This design was run with modified .lib files in place of the original ASAP7 PDK's. Gate delays, capacitances and power were changed (see the excerpt below), so these are not the results of the original ASAP7. The PDK's .lef, .gds and wire RC files are unchanged.

===== src/rtl/imem_load_ctrl.sv =====
// Instruction-memory port owner: passes IF-stage fetches through when idle and
// packs loader bytes into little-endian words written from address 0 during a program load.
module imem_load_ctrl #(
    parameter int ADDR_WIDTH = 12,
    parameter bit RESET_HOLD = 1'b1
) (
    input  logic                  clk,
    input  logic                  rst,
    input  logic                  load_start,
    input  logic [ADDR_WIDTH-2:0] load_words,
    input  logic                  load_abort,
    input  logic                  byte_valid,
    input  logic [7:0]            byte_data,
    output logic                  byte_ready,
    input  logic [31:0]           fetch_addr,
    output logic [31:0]           fetch_data,
    output logic                  fetch_valid,
    output logic [31:0]           mem_addr,
    output logic [31:0]           mem_wdata,
    output logic                  mem_we,
    input  logic [31:0]           mem_rdata,
    output logic                  cpu_hold,
    output logic                  load_busy,
    output logic                  load_done,
    output logic                  load_err
);

    localparam int WPW = ADDR_WIDTH - 1;
    // Word capacity of the memory, 2^(ADDR_WIDTH-2), expressed in load_words width.
    localparam logic [WPW-1:0] CAPACITY = {1'b1, {(ADDR_WIDTH-2){1'b0}}};

    typedef enum logic [1:0] {
        IDLE  = 2'd0,
        LOAD  = 2'd1,
        WRITE = 2'd2,
        FLUSH = 2'd3
    } state_e;

    state_e         state_q,      state_d;
    logic [WPW-1:0] word_ptr_q,   word_ptr_d;
    logic [WPW-1:0] word_count_q, word_count_d;
    logic [1:0]     byte_cnt_q,   byte_cnt_d;
    logic [31:0]    asm_q,        asm_d;
    logic           err_q,        err_d;
    logic           hold_q,       hold_d;

    logic           start_bad_s;
    logic           last_word_s;

    assign start_bad_s = (load_words == {WPW{1'b0}}) || (load_words > CAPACITY);
    assign last_word_s = (word_ptr_q == (word_count_q - {{(WPW-1){1'b0}}, 1'b1}));

    // Next-state, counter and assembly-register update.
    always_comb begin
        state_d      = state_q;
        word_ptr_d   = word_ptr_q;
        word_count_d = word_count_q;
        byte_cnt_d   = byte_cnt_q;
        asm_d        = asm_q;
        err_d        = 1'b0;
        hold_d       = 1'b0;

        case (state_q)
            IDLE: begin
                if (load_start) begin
                    if (start_bad_s) begin
                        err_d = 1'b1;
                    end else begin
                        word_count_d = load_words;
                        word_ptr_d   = {WPW{1'b0}};
                        byte_cnt_d   = 2'd0;
                        asm_d        = 32'h0000_0000;
                        state_d      = LOAD;
                    end
                end else begin
                    state_d = IDLE;
                end
            end
            LOAD: begin
                // Abort beats a same-cycle byte; the partial word is thrown away.
                if (load_abort) begin
                    err_d      = 1'b1;
                    byte_cnt_d = 2'd0;
                    asm_d      = 32'h0000_0000;
                    state_d    = IDLE;
                end else if (byte_valid) begin
                    asm_d[{byte_cnt_q, 3'b000} +: 8] = byte_data;
                    byte_cnt_d = byte_cnt_q + 2'd1;
                    if (byte_cnt_q == 2'd3) begin
                        state_d = WRITE;
                    end else begin
                        state_d = LOAD;
                    end
                end else begin
                    state_d = LOAD;
                end
            end
            WRITE: begin
                if (load_abort) begin
                    err_d      = 1'b1;
                    byte_cnt_d = 2'd0;
                    asm_d      = 32'h0000_0000;
                    state_d    = IDLE;
                end else if (last_word_s) begin
                    state_d = FLUSH;
                end else begin
                    word_ptr_d = word_ptr_q + {{(WPW-1){1'b0}}, 1'b1};
                    state_d    = LOAD;
                end
            end
            FLUSH: begin
                state_d = IDLE;
            end
            default: begin
                state_d = IDLE;
            end
        endcase
    end

    // State register with synchronous reset; hold_q marks the first post-reset cycle.
    always_ff @(posedge clk) begin
        if (rst) begin
            state_q      <= IDLE;
            word_ptr_q   <= {WPW{1'b0}};
            word_count_q <= {WPW{1'b0}};
            byte_cnt_q   <= 2'd0;
            asm_q        <= 32'h0000_0000;
            err_q        <= 1'b0;
            hold_q       <= RESET_HOLD;
        end else begin
            state_q      <= state_d;
            word_ptr_q   <= word_ptr_d;
            word_count_q <= word_count_d;
            byte_cnt_q   <= byte_cnt_d;
            asm_q        <= asm_d;
            err_q        <= err_d;
            hold_q       <= hold_d;
        end
    end

    // Port muxing: fetch passthrough in IDLE, loader view of the memory otherwise.
    always_comb begin
        fetch_valid = 1'b0;
        fetch_data  = 32'h0000_0000;
        mem_addr    = {{(31-ADDR_WIDTH){1'b0}}, word_ptr_q, 2'b00};
        mem_we      = 1'b0;
        byte_ready  = 1'b0;
        load_done   = 1'b0;

        case (state_q)
            IDLE: begin
                fetch_valid = 1'b1;
                fetch_data  = mem_rdata;
                mem_addr    = fetch_addr;
            end
            LOAD: begin
                byte_ready = 1'b1;
            end
            WRITE: begin
                mem_we = ~load_abort & ~rst;
            end
            FLUSH: begin
                load_done = 1'b1;
            end
            default: begin
                fetch_valid = 1'b0;
            end
        endcase

        if (mem_we) begin
            mem_wdata = asm_q;
        end else begin
            mem_wdata = 32'h0000_0000;
        end
    end

    assign load_busy = (state_q != IDLE);
    assign cpu_hold  = load_busy | hold_q;
    assign load_err  = err_q;

endmodule


===== config.mk =====
export PLATFORM = asap7
export DESIGN_NAME = imem_load_ctrl
export DESIGN_NICKNAME = d
export VERILOG_FILES = /design/src/rtl/imem_load_ctrl.sv
export SDC_FILE = /design/constraint.sdc
export NUM_CORES = 1
export LEC_CHECK = 0
export ABC_AREA = 1
export BUFFER_PORTS_ARGS = -buffer_cell BUFx2_ASAP7_75t_R
export CAP_MARGIN = 20
export CORE_MARGIN = 1.5
export CORE_UTILIZATION = 52
export CORNER = WC
export DETAILED_ROUTE_END_ITERATION = 10
export PLACE_DENSITY = 0.88
export REMOVE_ABC_BUFFERS = 1
export SLEW_MARGIN = 25
export SYNTH_ARGS = -nofsm -noshare
export SYNTH_HDL_FRONTEND = slang
export SYNTH_SLANG_ARGS = --single-unit
export WC_NLDM_LIB_FILES = /design/modified/asap7sc7p5t_AO_RVT_SS_nldm_211120.lib /design/modified/asap7sc7p5t_INVBUF_RVT_SS_nldm_220122.lib /design/modified/asap7sc7p5t_OA_RVT_SS_nldm_211120.lib /design/modified/asap7sc7p5t_SIMPLE_RVT_SS_nldm_211120.lib /design/modified/asap7sc7p5t_SEQ_RVT_SS_nldm_220123.lib

===== constraint.sdc =====
# times in ps, capacitances in fF
create_clock -name clk -period 390 [get_ports clk]
set_clock_uncertainty 20 [all_clocks]
set_input_delay 78 -clock clk [delete_from_list [all_inputs] [get_ports clk]]
set_output_delay 78 -clock clk [all_outputs]
set_load 2 [all_outputs]

===== asap7_excerpts/config.mk =====
# Excerpt of asap7/config.mk
# A value set with ?= is a default, which the design's own settings replace.
export DONT_USE_CELLS          = *x1p*_ASAP7* *xp*_ASAP7*
export DONT_USE_CELLS          += SDF* ICG*
export PLACE_DENSITY ?= 0.60
export MIN_ROUTING_LAYER       ?= M2
export MIN_CLK_ROUTING_LAYER   ?= M4
export MAX_ROUTING_LAYER       ?= M7

===== asap7_excerpts/tech.lef =====
# Excerpt of asap7/lef/asap7_tech_1x_201209.lef
LAYER M1
  TYPE ROUTING ;
  DIRECTION VERTICAL ;
  PITCH 0.036 ;
  WIDTH 0.018 ;
END M1
LAYER M2
  TYPE ROUTING ;
  DIRECTION HORIZONTAL ;
  WIDTH 0.018 ;
  PITCH 0.045 0.036 ;
END M2
LAYER M3
  TYPE ROUTING ;
  DIRECTION VERTICAL ;
  PITCH 0.036 ;
  WIDTH 0.018 ;
END M3
LAYER M4
  TYPE ROUTING ;
  DIRECTION HORIZONTAL ;
  PITCH 0.048 ;
  WIDTH 0.024 ;
END M4
LAYER M5
  TYPE ROUTING ;
  DIRECTION VERTICAL ;
  PITCH 0.048 ;
  WIDTH 0.024 ;
END M5
LAYER M6
  TYPE ROUTING ;
  DIRECTION HORIZONTAL ;
  PITCH 0.064 ;
  WIDTH 0.032 ;
END M6
LAYER M7
  TYPE ROUTING ;
  DIRECTION VERTICAL ;
  PITCH 0.064 ;
  WIDTH 0.032 ;
  TYPE ROUTING ;
  DIRECTION VERTICAL ;
END M7
# Excerpt of asap7/lef/asap7sc7p5t_28_R_1x_220121a.lef
SITE asap7sc7p5t
  CLASS CORE ;
  SIZE 0.054 BY 0.270 ;
END asap7sc7p5t

===== asap7_excerpts/setRC.tcl =====
# Excerpt of asap7/setRC.tcl
# kohm/um and fF/um, for estimates until the routed wires are extracted.
set_layer_rc -layer M2 -resistance 4.62311E-02 -capacitance 1.84542E-01
set_layer_rc -layer M3 -resistance 3.63251E-02 -capacitance 1.53955E-01
set_layer_rc -layer M4 -resistance 2.03083E-02 -capacitance 1.89434E-01
set_layer_rc -layer M5 -resistance 1.93005E-02 -capacitance 1.71593E-01
set_layer_rc -layer M6 -resistance 1.18619E-02 -capacitance 1.76146E-01
set_layer_rc -layer M7 -resistance 1.25311E-02 -capacitance 1.47030E-01
set_wire_rc -signal -resistance 3.23151E-02 -capacitance 1.73323E-01
set_wire_rc -clock -resistance 5.13971E-02 -capacitance 1.44549E-01

===== asap7_excerpts/modified/cells.lib =====
/* modified .lib: these are not the original PDK's values */
/* Excerpt of the modified library that the flow read. It holds, for a selection of cell families,
   the type with the most instances after synthesis. It also covers part of the worst setup path
   after layout. Some of that path's arcs have their delay table, with only the index points near
   the path's slews and loads. Where several tables fit an arc's edges, the slowest sets its delay;
   tables that set no delay on this path are left out. Further tables are examples, with their first
   few index points only. All files have the units and conditions of the first. Other cells,
   attributes and tables are omitted. */
/* /design/modified/asap7sc7p5t_AO_RVT_SS_nldm_211120.lib (modified) */
library (asap7sc7p5t_AO_RVT_SS_nldm_211120) {
  delay_model : table_lookup;
  capacitive_load_unit (1,ff);
  leakage_power_unit : "1pW";
  time_unit : "1ps";
  voltage_unit : "1V";
  nom_voltage : 0.63;
  lu_table_template (delay_template_7x7_x1) {
    variable_1 : input_net_transition;
    variable_2 : total_output_net_capacitance;
  }
  cell (AO21x1_ASAP7_75t_R) {
    area : 0.08748;
    pin (Y) {
      direction : output;
      function : "(A1 * A2) + (B)";
      timing () {
        related_pin : "B";
        timing_sense : positive_unate;
        timing_type : combinational;
        when : "(!A1 * A2)";
        cell_fall (delay_template_7x7_x1) {
          index_1 ("5, 10");
          index_2 ("0.72, 1.44");
          values ( \
            "33.1715, 38.0841", \
            "34.5099, 39.4088" \
          );
        }
      }
    }
    pin (A1) {
      direction : input;
      capacitance : 0.43733;
    }
    pin (A2) {
      direction : input;
      capacitance : 0.449014;
    }
    pin (B) {
      direction : input;
      capacitance : 0.44977;
    }
  }
  cell (AOI21x1_ASAP7_75t_R) {
    area : 0.11664;
    leakage_power () {
      value : 1971.56;
    }
    pin (Y) {
      direction : output;
      function : "(!A1 * !B) + (!A2 * !B)";
    }
    pin (A1) {
      direction : input;
      capacitance : 0.875032;
    }
    pin (A2) {
      direction : input;
      capacitance : 0.752549;
    }
    pin (B) {
      direction : input;
      capacitance : 0.906397;
    }
  }
}
/* /design/modified/asap7sc7p5t_INVBUF_RVT_SS_nldm_220122.lib (modified) */
library (asap7sc7p5t_INVBUF_RVT_SS_nldm_211120) {
  lu_table_template (delay_template_7x7_x1) {
    variable_1 : input_net_transition;
    variable_2 : total_output_net_capacitance;
  }
  cell (BUFx12f_ASAP7_75t_R) {
    area : 0.26244;
    pin (Y) {
      direction : output;
      function : "A";
      timing () {
        related_pin : "A";
        timing_sense : positive_unate;
        timing_type : combinational;
        cell_fall (delay_template_7x7_x1) {
          index_1 ("10, 20, 40");
          index_2 ("5.76, 11.52, 23.04");
          values ( \
            "23.2037, 26.3618, 31.701", \
            "26.444, 29.6115, 34.8928", \
            "32.6737, 35.914, 41.2288" \
          );
        }
      }
    }
    pin (A) {
      direction : input;
      capacitance : 2.11052;
    }
  }
  cell (BUFx2_ASAP7_75t_R) {
    area : 0.0729;
    leakage_power () {
      value : 3187.17;
    }
    pin (Y) {
      direction : output;
      function : "A";
    }
    pin (A) {
      direction : input;
      capacitance : 0.491305;
    }
  }
  cell (BUFx6f_ASAP7_75t_R) {
    area : 0.1458;
    pin (Y) {
      direction : output;
      function : "A";
      timing () {
        related_pin : "A";
        timing_sense : positive_unate;
        timing_type : combinational;
        cell_fall (delay_template_7x7_x1) {
          index_1 ("40, 80");
          index_2 ("2.88, 5.76");
          values ( \
            "32.4768, 35.5775", \
            "41.6968, 45.0307" \
          );
        }
      }
    }
    pin (A) {
      direction : input;
      capacitance : 1.08566;
    }
  }
  cell (INVx1_ASAP7_75t_R) {
    area : 0.04374;
    leakage_power () {
      value : 1626.46;
    }
    pin (Y) {
      direction : output;
      function : "!A";
      timing () {
        related_pin : "A";
        timing_sense : negative_unate;
        timing_type : combinational;
        cell_rise (delay_template_7x7_x1) {
          index_1 ("5, 10");
          index_2 ("0.72, 1.44");
          values ( \
            "9.63795, 14.1846", \
            "11.3543, 15.9323" \
          );
        }
      }
    }
    pin (A) {
      direction : input;
      capacitance : 0.572978;
    }
  }
}
/* /design/modified/asap7sc7p5t_OA_RVT_SS_nldm_211120.lib (modified) */
library (asap7sc7p5t_OA_RVT_SS_nldm_211120) {
  lu_table_template (delay_template_7x7_x1) {
    variable_1 : input_net_transition;
    variable_2 : total_output_net_capacitance;
  }
  cell (OA21x2_ASAP7_75t_R) {
    area : 0.10206;
    leakage_power () {
      value : 5390.67;
    }
    pin (Y) {
      direction : output;
      function : "(A1 * B) + (A2 * B)";
      timing () {
        related_pin : "A1";
        timing_sense : positive_unate;
        timing_type : combinational;
        cell_rise (delay_template_7x7_x1) {
          index_1 ("5, 10, 20");
          index_2 ("1.44, 2.88, 5.76");
          values ( \
            "30.8012, 36.7195, 47.0491", \
            "32.363, 38.2894, 48.6224", \
            "35.8843, 41.7825, 52.1233" \
          );
        }
      }
    }
    pin (A1) {
      direction : input;
      capacitance : 0.579696;
    }
    pin (A2) {
      direction : input;
      capacitance : 0.613504;
    }
    pin (B) {
      direction : input;
      capacitance : 0.600717;
    }
  }
}
/* /design/modified/asap7sc7p5t_SIMPLE_RVT_SS_nldm_211120.lib (modified) */
library (asap7sc7p5t_SIMPLE_RVT_SS_nldm_211120) {
  lu_table_template (delay_template_7x7_x1) {
    variable_1 : input_net_transition;
    variable_2 : total_output_net_capacitance;
  }
  power_lut_template (power_template_7x7_x1) {
    variable_1 : input_transition_time;
    variable_2 : total_output_net_capacitance;
  }
  cell (AND3x1_ASAP7_75t_R) {
    area : 0.08748;
    leakage_power () {
      value : 3362.39;
    }
    pin (Y) {
      direction : output;
      function : "(A * B * C)";
      timing () {
        related_pin : "B";
        timing_sense : positive_unate;
        timing_type : combinational;
        cell_fall (delay_template_7x7_x1) {
          index_1 ("10, 20, 40");
          index_2 ("0.72, 1.44");
          values ( \
            "15.6645, 18.3911", \
            "18.1519, 20.8842", \
            "22.3861, 25.1925" \
          );
        }
      }
      internal_power () {
        related_pin : "C";
        rise_power (power_template_7x7_x1) {
          index_1 ("5, 10, 20");
          index_2 ("0.72, 1.44");
          values ( \
            "0.0662322, 0.0686934", \
            "0.0646516, 0.0670581", \
            "0.0624498, 0.064704" \
          );
        }
      }
    }
    pin (A) {
      direction : input;
      capacitance : 0.455394;
    }
    pin (B) {
      direction : input;
      capacitance : 0.42424;
    }
    pin (C) {
      direction : input;
      capacitance : 0.423585;
    }
  }
  cell (NAND2x1_ASAP7_75t_R) {
    area : 0.08748;
    leakage_power () {
      value : 1427.86;
    }
    pin (Y) {
      direction : output;
      function : "(!A) + (!B)";
      timing () {
        related_pin : "A";
        timing_sense : negative_unate;
        timing_type : combinational;
        cell_rise (delay_template_7x7_x1) {
          index_1 ("5, 10, 20");
          index_2 ("0.72, 1.44, 2.88");
          values ( \
            "9.96349, 13.1228, 19.3082", \
            "11.0579, 14.2443, 20.4554", \
            "13.4127, 16.5797, 22.7911" \
          );
        }
      }
    }
    pin (A) {
      direction : input;
      capacitance : 1.07288;
    }
    pin (B) {
      direction : input;
      capacitance : 1.07236;
    }
  }
  cell (NOR2x1_ASAP7_75t_R) {
    area : 0.08748;
    leakage_power () {
      value : 1528.36;
    }
    pin (Y) {
      direction : output;
      function : "(!A * !B)";
      timing () {
        related_pin : "A";
        timing_sense : negative_unate;
        timing_type : combinational;
        cell_rise (delay_template_7x7_x1) {
          index_1 ("5, 10");
          index_2 ("0.72, 1.44, 2.88");
          values ( \
            "8.36682, 11.1569, 16.6761", \
            "9.34608, 12.1568, 17.6987" \
          );
        }
      }
      internal_power () {
        related_pin : "B";
        rise_power (power_template_7x7_x1) {
          index_1 ("5, 10, 20");
          index_2 ("0.72, 1.44, 2.88");
          values ( \
            "0.139669, 0.141702, 0.142818", \
            "0.135924, 0.138363, 0.140402", \
            "0.132903, 0.134887, 0.137932" \
          );
        }
      }
    }
    pin (A) {
      direction : input;
      capacitance : 0.959009;
    }
    pin (B) {
      direction : input;
      capacitance : 0.974767;
    }
  }
  cell (OR3x1_ASAP7_75t_R) {
    area : 0.08748;
    leakage_power () {
      value : 1694.45;
    }
    pin (Y) {
      direction : output;
      function : "(A) + (B) + (C)";
      timing () {
        related_pin : "A";
        timing_sense : positive_unate;
        timing_type : combinational;
        cell_rise (delay_template_7x7_x1) {
          index_1 ("5, 10, 20");
          index_2 ("0.72, 1.44, 2.88");
          values ( \
            "19.6358, 24.6103, 34.1424", \
            "21.4159, 26.4148, 35.9918", \
            "24.9659, 29.9383, 39.4065" \
          );
        }
      }
    }
    pin (A) {
      direction : input;
      capacitance : 0.510736;
    }
    pin (B) {
      direction : input;
      capacitance : 0.47514;
    }
    pin (C) {
      direction : input;
      capacitance : 0.475624;
    }
  }
  cell (XNOR2x2_ASAP7_75t_R) {
    area : 0.16038;
    leakage_power () {
      value : 6067.93;
    }
    pin (Y) {
      direction : output;
      function : "(A * B) + (!A * !B)";
      timing () {
        related_pin : "A";
        timing_sense : positive_unate;
        timing_type : combinational;
        when : "B";
        cell_rise (delay_template_7x7_x1) {
          index_1 ("5, 10, 20");
          index_2 ("1.44, 2.88");
          values ( \
            "28.0365, 33.2107", \
            "29.2001, 34.376", \
            "31.4933, 36.6598" \
          );
        }
      }
    }
    pin (A) {
      direction : input;
      capacitance : 0.811972;
    }
    pin (B) {
      direction : input;
      capacitance : 0.772912;
    }
  }
}
/* /design/modified/asap7sc7p5t_SEQ_RVT_SS_nldm_220123.lib (modified) */
library (asap7sc7p5t_SEQ_RVT_SS_nldm_220123) {
  lu_table_template (delay_template_7x7) {
    variable_1 : input_net_transition;
    variable_2 : total_output_net_capacitance;
  }
  power_lut_template (passive_power_template_7x1) {
    variable_1 : input_transition_time;
  }
  cell (DFFHQNx1_ASAP7_75t_R) {
    area : 0.2916;
    leakage_power () {
      value : 4281.61;
    }
    pin (QN) {
      direction : output;
      function : "IQN";
    }
    pin (CLK) {
      direction : input;
      capacitance : 0.415373;
      internal_power () {
        when : "(!D * !QN)";
        fall_power (passive_power_template_7x1) {
          index_1 ("5, 10, 20");
          values ( \
            "0.34299, 0.341391, 0.338278" \
          );
        }
      }
    }
    pin (D) {
      direction : input;
      capacitance : 0.487995;
    }
    ff (IQN,IQNN) {
      clocked_on : "CLK";
      next_state : "!D";
    }
  }
  cell (DFFHQNx2_ASAP7_75t_R) {
    area : 0.30618;
    pin (QN) {
      direction : output;
      function : "IQN";
      timing () {
        related_pin : "CLK";
        timing_sense : non_unate;
        timing_type : rising_edge;
        cell_fall (delay_template_7x7) {
          index_1 ("20, 40, 80");
          index_2 ("2.88, 5.76, 11.52");
          values ( \
            "80.9916, 92.6749, 109.364", \
            "86.4418, 98.1219, 114.815", \
            "94.8743, 106.554, 123.248" \
          );
        }
      }
    }
    pin (CLK) {
      direction : input;
      capacitance : 0.416798;
    }
    pin (D) {
      direction : input;
      capacitance : 0.488324;
    }
    ff (IQN,IQNN) {
      clocked_on : "CLK";
      next_state : "!D";
    }
  }
}

Results with the modified .lib:
Word level (Yosys, flattened, before mapping)
Index checks and enable logic that the tools add are counted.
Widths: inputs -> output; s select.
{ "word_totals": {"regBits": 60, "inputBits": 88, "out_inout_bits": 103, "wordCells": 79} }
{ "op_classes": {"addsub": 4, "order_cmp": 1, "eq_ne": 12, "n_shift": 2, "n_mux": 38, "n_bitwise": 5, "n_reduce_logical": 10} }
{ "ops": {"columns": ["cell", "count"], "rows": [
  ["$mux 32", 8],
  ["$pmux 32 s3", 1],
  ["$mux 11", 4],
  ["$bwmux 32", 1],
  ["$shift 8x7->32 const A", 1],
  ["$shiftx 8x7->32", 1],
  ["$mux 2", 12],
  ["$pmux 11 s2", 1],
  ["$add 11x1->11 const B", 1],
  ["$eq 11x11->1", 1],
  ["$gt 11x11->1 const B", 1],
  ["$logic_not 11->1", 1],
  ["$sub 11x1->11 const B", 1],
  ["$ne 2x2->1 const B", 5],
  ["$reduce_and 5->1", 2],
  ["$mux 1", 8],
  ["$pmux 2 s4", 1],
  ["$neg 5->7", 1],
  ["$eq 2x2->1 const B", 3],
  ["$ne 3x3->1 const B", 2],
  ["$pmux 2 s3", 1],
  ["$reduce_bool 2->1", 2],
  ["$not 1->1", 3],
  ["$reduce_and 3->1", 1],
  ["9 further kinds", 9]
]} }

Depth between registers and ports, before layout
{ "depth": {"ltp_word": 6, "ltp_mapped": 15, "depth_no_buf": 14} }

Worst setup path before layout
No wires, ideal clock.
{ "synth_path": {"path_type": "input port to output port", "start": "in rst", "end": "out mem_wdata[10]", "t_arrival_ps": 296.7, "required_time_ps": 292.0, "slack_ps": -4.7, "stages": 7, "path_buffers": 3, "path_cell_list": "BUFx2 -> INVx2 -> AND3x1 -> BUFx2 -> INVx1 -> BUFx2 -> NOR2x1"} }
{ "synth_between": {"elab_chain_len": 4} }
{ "synth_rtl": {"columns": ["element", "line", "source"], "rows": [
  ["start, declared", "8", "input logic rst,"],
  ["$not 1->1", "160", "mem_we = ~load_abort & ~rst;"],
  ["$and 1x1->1", "160", null],
  ["$mux 1", "150", "case (state_q)"],
  ["via mem_we", "20", "output logic mem_we,"],
  ["$mux 32", "170", "if (mem_we) begin"],
  ["end, declared", "19", "output logic [31:0] mem_wdata,"]
]} }
The timed path passes the listed nets, and every way through them passes these cells.

Worst setup path in the final report
{ "layout_path": {"start": "reg state_q[0]", "end": "out mem_addr[12]"} }
{ "layout_between": {"elab_chain_len": 2} }
{ "layout_rtl": {"columns": ["element", "line", "source"], "rows": [
  ["start, declared", "39", "state_e state_q, state_d;"],
  ["start signal, assigned", "131", "state_q <= state_d;"],
  ["$logic_not 2->1", "150", null],
  ["$mux 32", "150", null],
  ["end, declared", "18", "output logic [31:0] mem_addr,"]
]} }
Every way passes these cells.

Use of the excerpt's cells after synthesis
{ "synth_cells_by_type": {"columns": ["cell_type", "count", "total_area_um2"], "rows": [
  ["NOR2x1", 153, 13.384],
  ["AND3x1", 103, 9.010],
  ["DFFHQNx1", 60, 17.496],
  ["NAND2x1", 56, 4.899],
  ["INVx1", 54, 2.362],
  ["AOI21x1", 41, 4.782],
  ["BUFx2", 31, 2.260],
  ["AO21x1", 23, 2.012],
  ["XNOR2x2", 5, 0.802],
  ["BUFx6f", 5, 0.729],
  ["OA21x2", 4, 0.408],
  ["OR3x1", 2, 0.175],
  ["other types (20)", 85, 11.664],
  ["total", 622, 69.984]
]} }

Worst setup path after layout, arc by arc
Extracted parasitics: loads include the wires, and delays are computed at the effective capacitance, not at the whole load.
{ "layout_launch": {"path_type": "flip-flop to output port", "launch_clk_at_ps": 80.8} }
{ "layout_path_arcs": {"columns": ["cell_type", "arc", "edges", "input_wire_delay_ps", "input_slew_ps", "fanout", "load_fF", "cell_delay_ps", "t_out_ps"], "rows": [
  ["DFFHQNx2", "CLK -> QN", "rise -> fall", 0.0, 27.5, 7, 7.51, 99.2, 180.0],
  ["BUFx6f", "A -> Y", "fall -> fall", 1.4, 59.9, 3, 4.34, 38.5, 219.9],
  ["BUFx12f", "A -> Y", "fall -> fall", 0.5, 15.3, 3, 5.14, 24.4, 244.9],
  ["AND3x1", "B -> Y", "fall -> fall", 0.6, 11.3, 1, 0.68, 15.8, 261.3],
  ["AO21x1", "B -> Y", "fall -> fall", 0.1, 8.3, 1, 1.20, 37.3, 298.7],
  ["BUFx3", "A -> Y", "fall -> fall", 0.2, 21.3, 1, 2.55, 30.0, 328.8]
]} }
{ "layout_capture": {"t_arrival_ps": 329.4, "required_time_ps": 292.0, "slack_ps": -37.4} }

Results with the modified .lib:
==> results <==
- The run finished, with violations left.
- The final reports fail on negative setup slack.
- The number of max-cap violations is 0.
- In the synthesized netlist, the number of instances is 622.
- For this run, the share of the core covered by cells in the final layout is 74.2%.
- Wires add up to 1.94 mm.
- The area share of the leading cell type in the synthesized netlist is 25.0%.
- Setup repair after global routing could not meet its margin everywhere.
- For this block, the via count after detailed routing is 6119.
- The average size of a mapped cell is 0.113 um2.
- The number of CTS-inserted buffers is 9.
- In the routed design, unresolved DRC markers number 0.
- The cell type contributing the most total cell area after synthesis is DFFHQNx1_ASAP7_75t_R.
- The net switching power is 138 uW.
- The final hold violation count is 0.
- The number of cell rows is 42.
- Data arrives at the worst endpoint at 329 ps.
- In this run the cell area of the synthesized design comes to 70.0 um2.
- The most heavily used metal layer in global routing is M3.
- The H-tree level count is 3.
- The clock tree from TritonCTS is done.
- The worst-case clock buffer depth is 2.
- The flop-to-flop setup slack is -24 ps.
- The first global-routing pass estimated 2.80 mm of wire.
- The global routing M2 resource utilization is 19.0%.
- The final critical path takes up 110% of the cycle.
- The most common flop cell mapped by yosys is DFFHQNx1_ASAP7_75t_R.
- The final net count is 923.
- Once placement finished, the instance area stood at 85.2 um2.
- From synthesis to final layout, the design area changed by 38.9%.
- In this run the tightest slew margin relative to its limit is 48.0%.
- The cell leakage power is 2.21 uW.
- The ratio of total power to cell area is 3700 nW/um2.
- The number of different library cells used by synthesis comes to 32.
- The internal portion of the total power is 220 uW.
- For this run, the number of Yosys warnings is 1.
- Walking the worst path, the cells encountered are BUFx6f > BUFx12f > AND3x1 > AO21x1 > BUFx3.
- The aggregate global routing overflow is 0.
- The path type of the worst setup path is reg2out.
- After routing, the total negative slack on setup checks comes to -2550 ps.
- The die is 14.6 um tall.
- The critical register-to-register path endpoint is asm_q[18]$_SDFFE_PP0P_.
- The maximum clock frequency is 2340 MHz.
- The share of the Yosys chip area taken by registers is 25.0%.
- The M4 wirelength from detailed routing is 178 um.
- Cells with a size suffix above 1 make up 40.4% of the layout.
- Of all nets on the critical path, the largest fanout is 7.
- The initial standard-cell utilization of the core is 53.4%.
- The die covers 213 um2.
- The critical path required time is 292 ps.
- The number of iterations in the first detailed-routing pass is 2.
- The worst hold path terminates at word_count_q[9]$_SDFFE_PP0P_.
- The count of antenna diodes in the layout is 0.
- The final critical delay including setup and external delays is 427 ps.
- The async set-reset flop share out of synthesis is 0%.
- The final estimated routing congestion in global placement is 0.588.
- The worst register-to-register path begins at state_q[1]$_SDFFE_PP0P_.
- For the worst-skew pair, the clock arrives at the later sink with an insertion delay of 82 ps.
- By area the synthesized netlist is led by DFFHQNx1_ASAP7_75t_R, NOR2x1_ASAP7_75t_R, AND3x1_ASAP7_75t_R.
- The wire length on M3 is 1.05 mm.
- After detailed placement, the design holds a cell count of 876.
- The core region is 131 um2.
- The critical path's slowest cell is DFFHQNx2_ASAP7_75t_R.
- Of the total power, registers draw 33.3%.
- Summed over all nets, the half-perimeter wirelength after detailed placement is 1.44 mm.
- The worst hold path startpoint is load_words[9].
- The tree is rooted in a BUFx4_ASAP7_75t_R.
- The worst hold path belongs to the class in2reg.
- Global routing used 10.1% of the available tracks.
- The detail-routed net length per standard cell is 2.10 um.
- The endpoint kind of the worst setup timing path is an output port.
- The share of total power dissipated in combinational logic is 38.2%.
- The M3 layer usage reported by global route is 22.4%.
- After clock tree synthesis, the clock-pin slew on the worst setup and hold paths is 28 ps.
- Entering global routing, the biggest net connects 54 pins.
- Setup violations remaining at the end of the flow were counted as 115.
- The die width is 14.6 um.
- Excluding fillers, the count of instances in the completed layout stands at 924.
- Dividing the detail-routed via count by the number of cells gives 6.62.
- The global routing usage on M4 is 4.32%.
- In this run, synthesis produced a sequential element count of 60.
- The worst hold path depth is 2.
- In this run, the number of DRC markers left after iteration 0 of detailed routing was 111.
- The maximum single-stage delay on the critical path is 99 ps.
- The number of slew-limit violations in the final report is 0.
- The worst ir drop on vdd is 0.00207 V.
- The remaining number of nets flagged by the antenna check after routing is 0.
- The clock net sink count is 60.
- The routed length on M2 is 618 um.
- Port buffering added 190 buffers.
- The kind of start point of the critical path is a flop.
- The switching part of the total is 38.4%.
- Leaving out fill and tap cells, the most frequent cells in the layout are NOR2x1_ASAP7_75t_R, BUFx2_ASAP7_75t_R, AND3x1_ASAP7_75t_R, DFFHQNx1_ASAP7_75t_R, BUFx3_ASAP7_75t_R.
- The share of total power dissipated in the clock network is 28.5%.
- Counting cells, the worst reg-to-reg path comes to 12.
- The worst hold slack after final layout is 18.3 ps.
- At the pin with the least slew margin, the transition time is 166 ps.
- The via count of the first global-routing pass is 5812.
- The final design area excluding fillers is 97.2 um2.
- Once routing completed, OpenROAD measured the worst setup slack at -37.4 ps.
- The I/O pin count is 191.
==> synthesized netlist by cell type (all sizes together) (4+ instances only) <==
| master | number |
|---|---|
| AND2 | 12 |
| AND3 | 104 |
| AO21 | 24 |
| AOI21 | 41 |
| BUF | 42 |
| DFFHQN | 60 |
| INV | 63 |
| NAND2 | 61 |
| NAND3 | 6 |
| NOR2 | 154 |
| NOR3 | 32 |
| OA21 | 4 |
| XNOR2 | 5 |
==> worst max path at each step <==
stage                                       start                          to  cells past startpoint
after global routing      state_q[0]$_SDFFE_PP0P_                mem_wdata[4]                      7
after detailed placement            load_words[8]  word_ptr_q[7]$_SDFFE_PP0P_                     12
after global placement              load_words[4]  word_ptr_q[8]$_SDFFE_PP0P_                     12
after floorplan           state_q[1]$_SDFFE_PP0P_               mem_wdata[10]                      4
final                     state_q[0]$_SDFFE_PP0P_                mem_addr[12]                      5
after CTS                 state_q[0]$_SDFFE_PP0P_                 mem_addr[6]                      4
==> registers in the layout, summed over array words and instances (netlist names) <==
signal / cells
asm_q: 32
byte_cnt_q: 2
hold_q: 1
load_err: 1
state_q: 2
word_count_q: 11
word_ptr_q: 11
==> cells by family after synthesis <==
group,count (synthesis),share of synthesized area [%]
AOI/OAI and AO/OA,75,11.7
buffers and inverters,105,9.40
and+or+nand+nor,374,52.0
xor gates and xnor gates,8,1.83
DFF,60,25.0
==> through the flow <==
stage	total power, uW	setup slack, ps
2_1_floorplan	205	-241
3_3_place_gp	242	18.7
3_5_place_dp	244	15.5
4_1_cts	349	-33.4
5_1_grt	371	-47.2
6_report	360	-37.4
==> per-layer routing <==
metal,share of wire [%],up-vias
M7,0,-
M6,0,0
M5,4.9,2
M4,9.2,145
M3,54,373
M2,32,3181
M1,-,2418
==> final cells by class <==
cell class	count	area (um2)
Fill cell	599	33.8
Multi-Input combinational cell	459	48.2
Timing Repair Buffer	241	23.8
Clock buffer	12	1.52
Inverter	63	3.27
Sequential cell	60	17.5
Timing Repair inverter	1	0.102
Tap cell	84	2.45
Clock inverter	4	0.306
==> power groups by stage <==
stage | Sequential [uW] | Clock (uW) | Combinational [uW]
floorplan | 125 | 0 | 80.1
global placement | 124 | 0 | 118
detailed placement | 124 | 0 | 121
CTS | 120 | 103 | 126
global route | 120 | 108 | 144
finish | 120 | 103 | 137
==> worst max-delay path, delay by kind of cell, from the launching register on <==
kind            cells  cell delay [ps]
flops               1               99
buf+inv             3               93
compound gates      1               37
simple gates        1               16
==> repair_timing <==
action                     CTS  global route
resized for setup          107           114
setup buffers               10            12
setup endpoints to repair   75           147
pin swaps                    9            11
gates cloned                 5             7
hold buffers                 0             0
(Power assumes the default switching activity.)
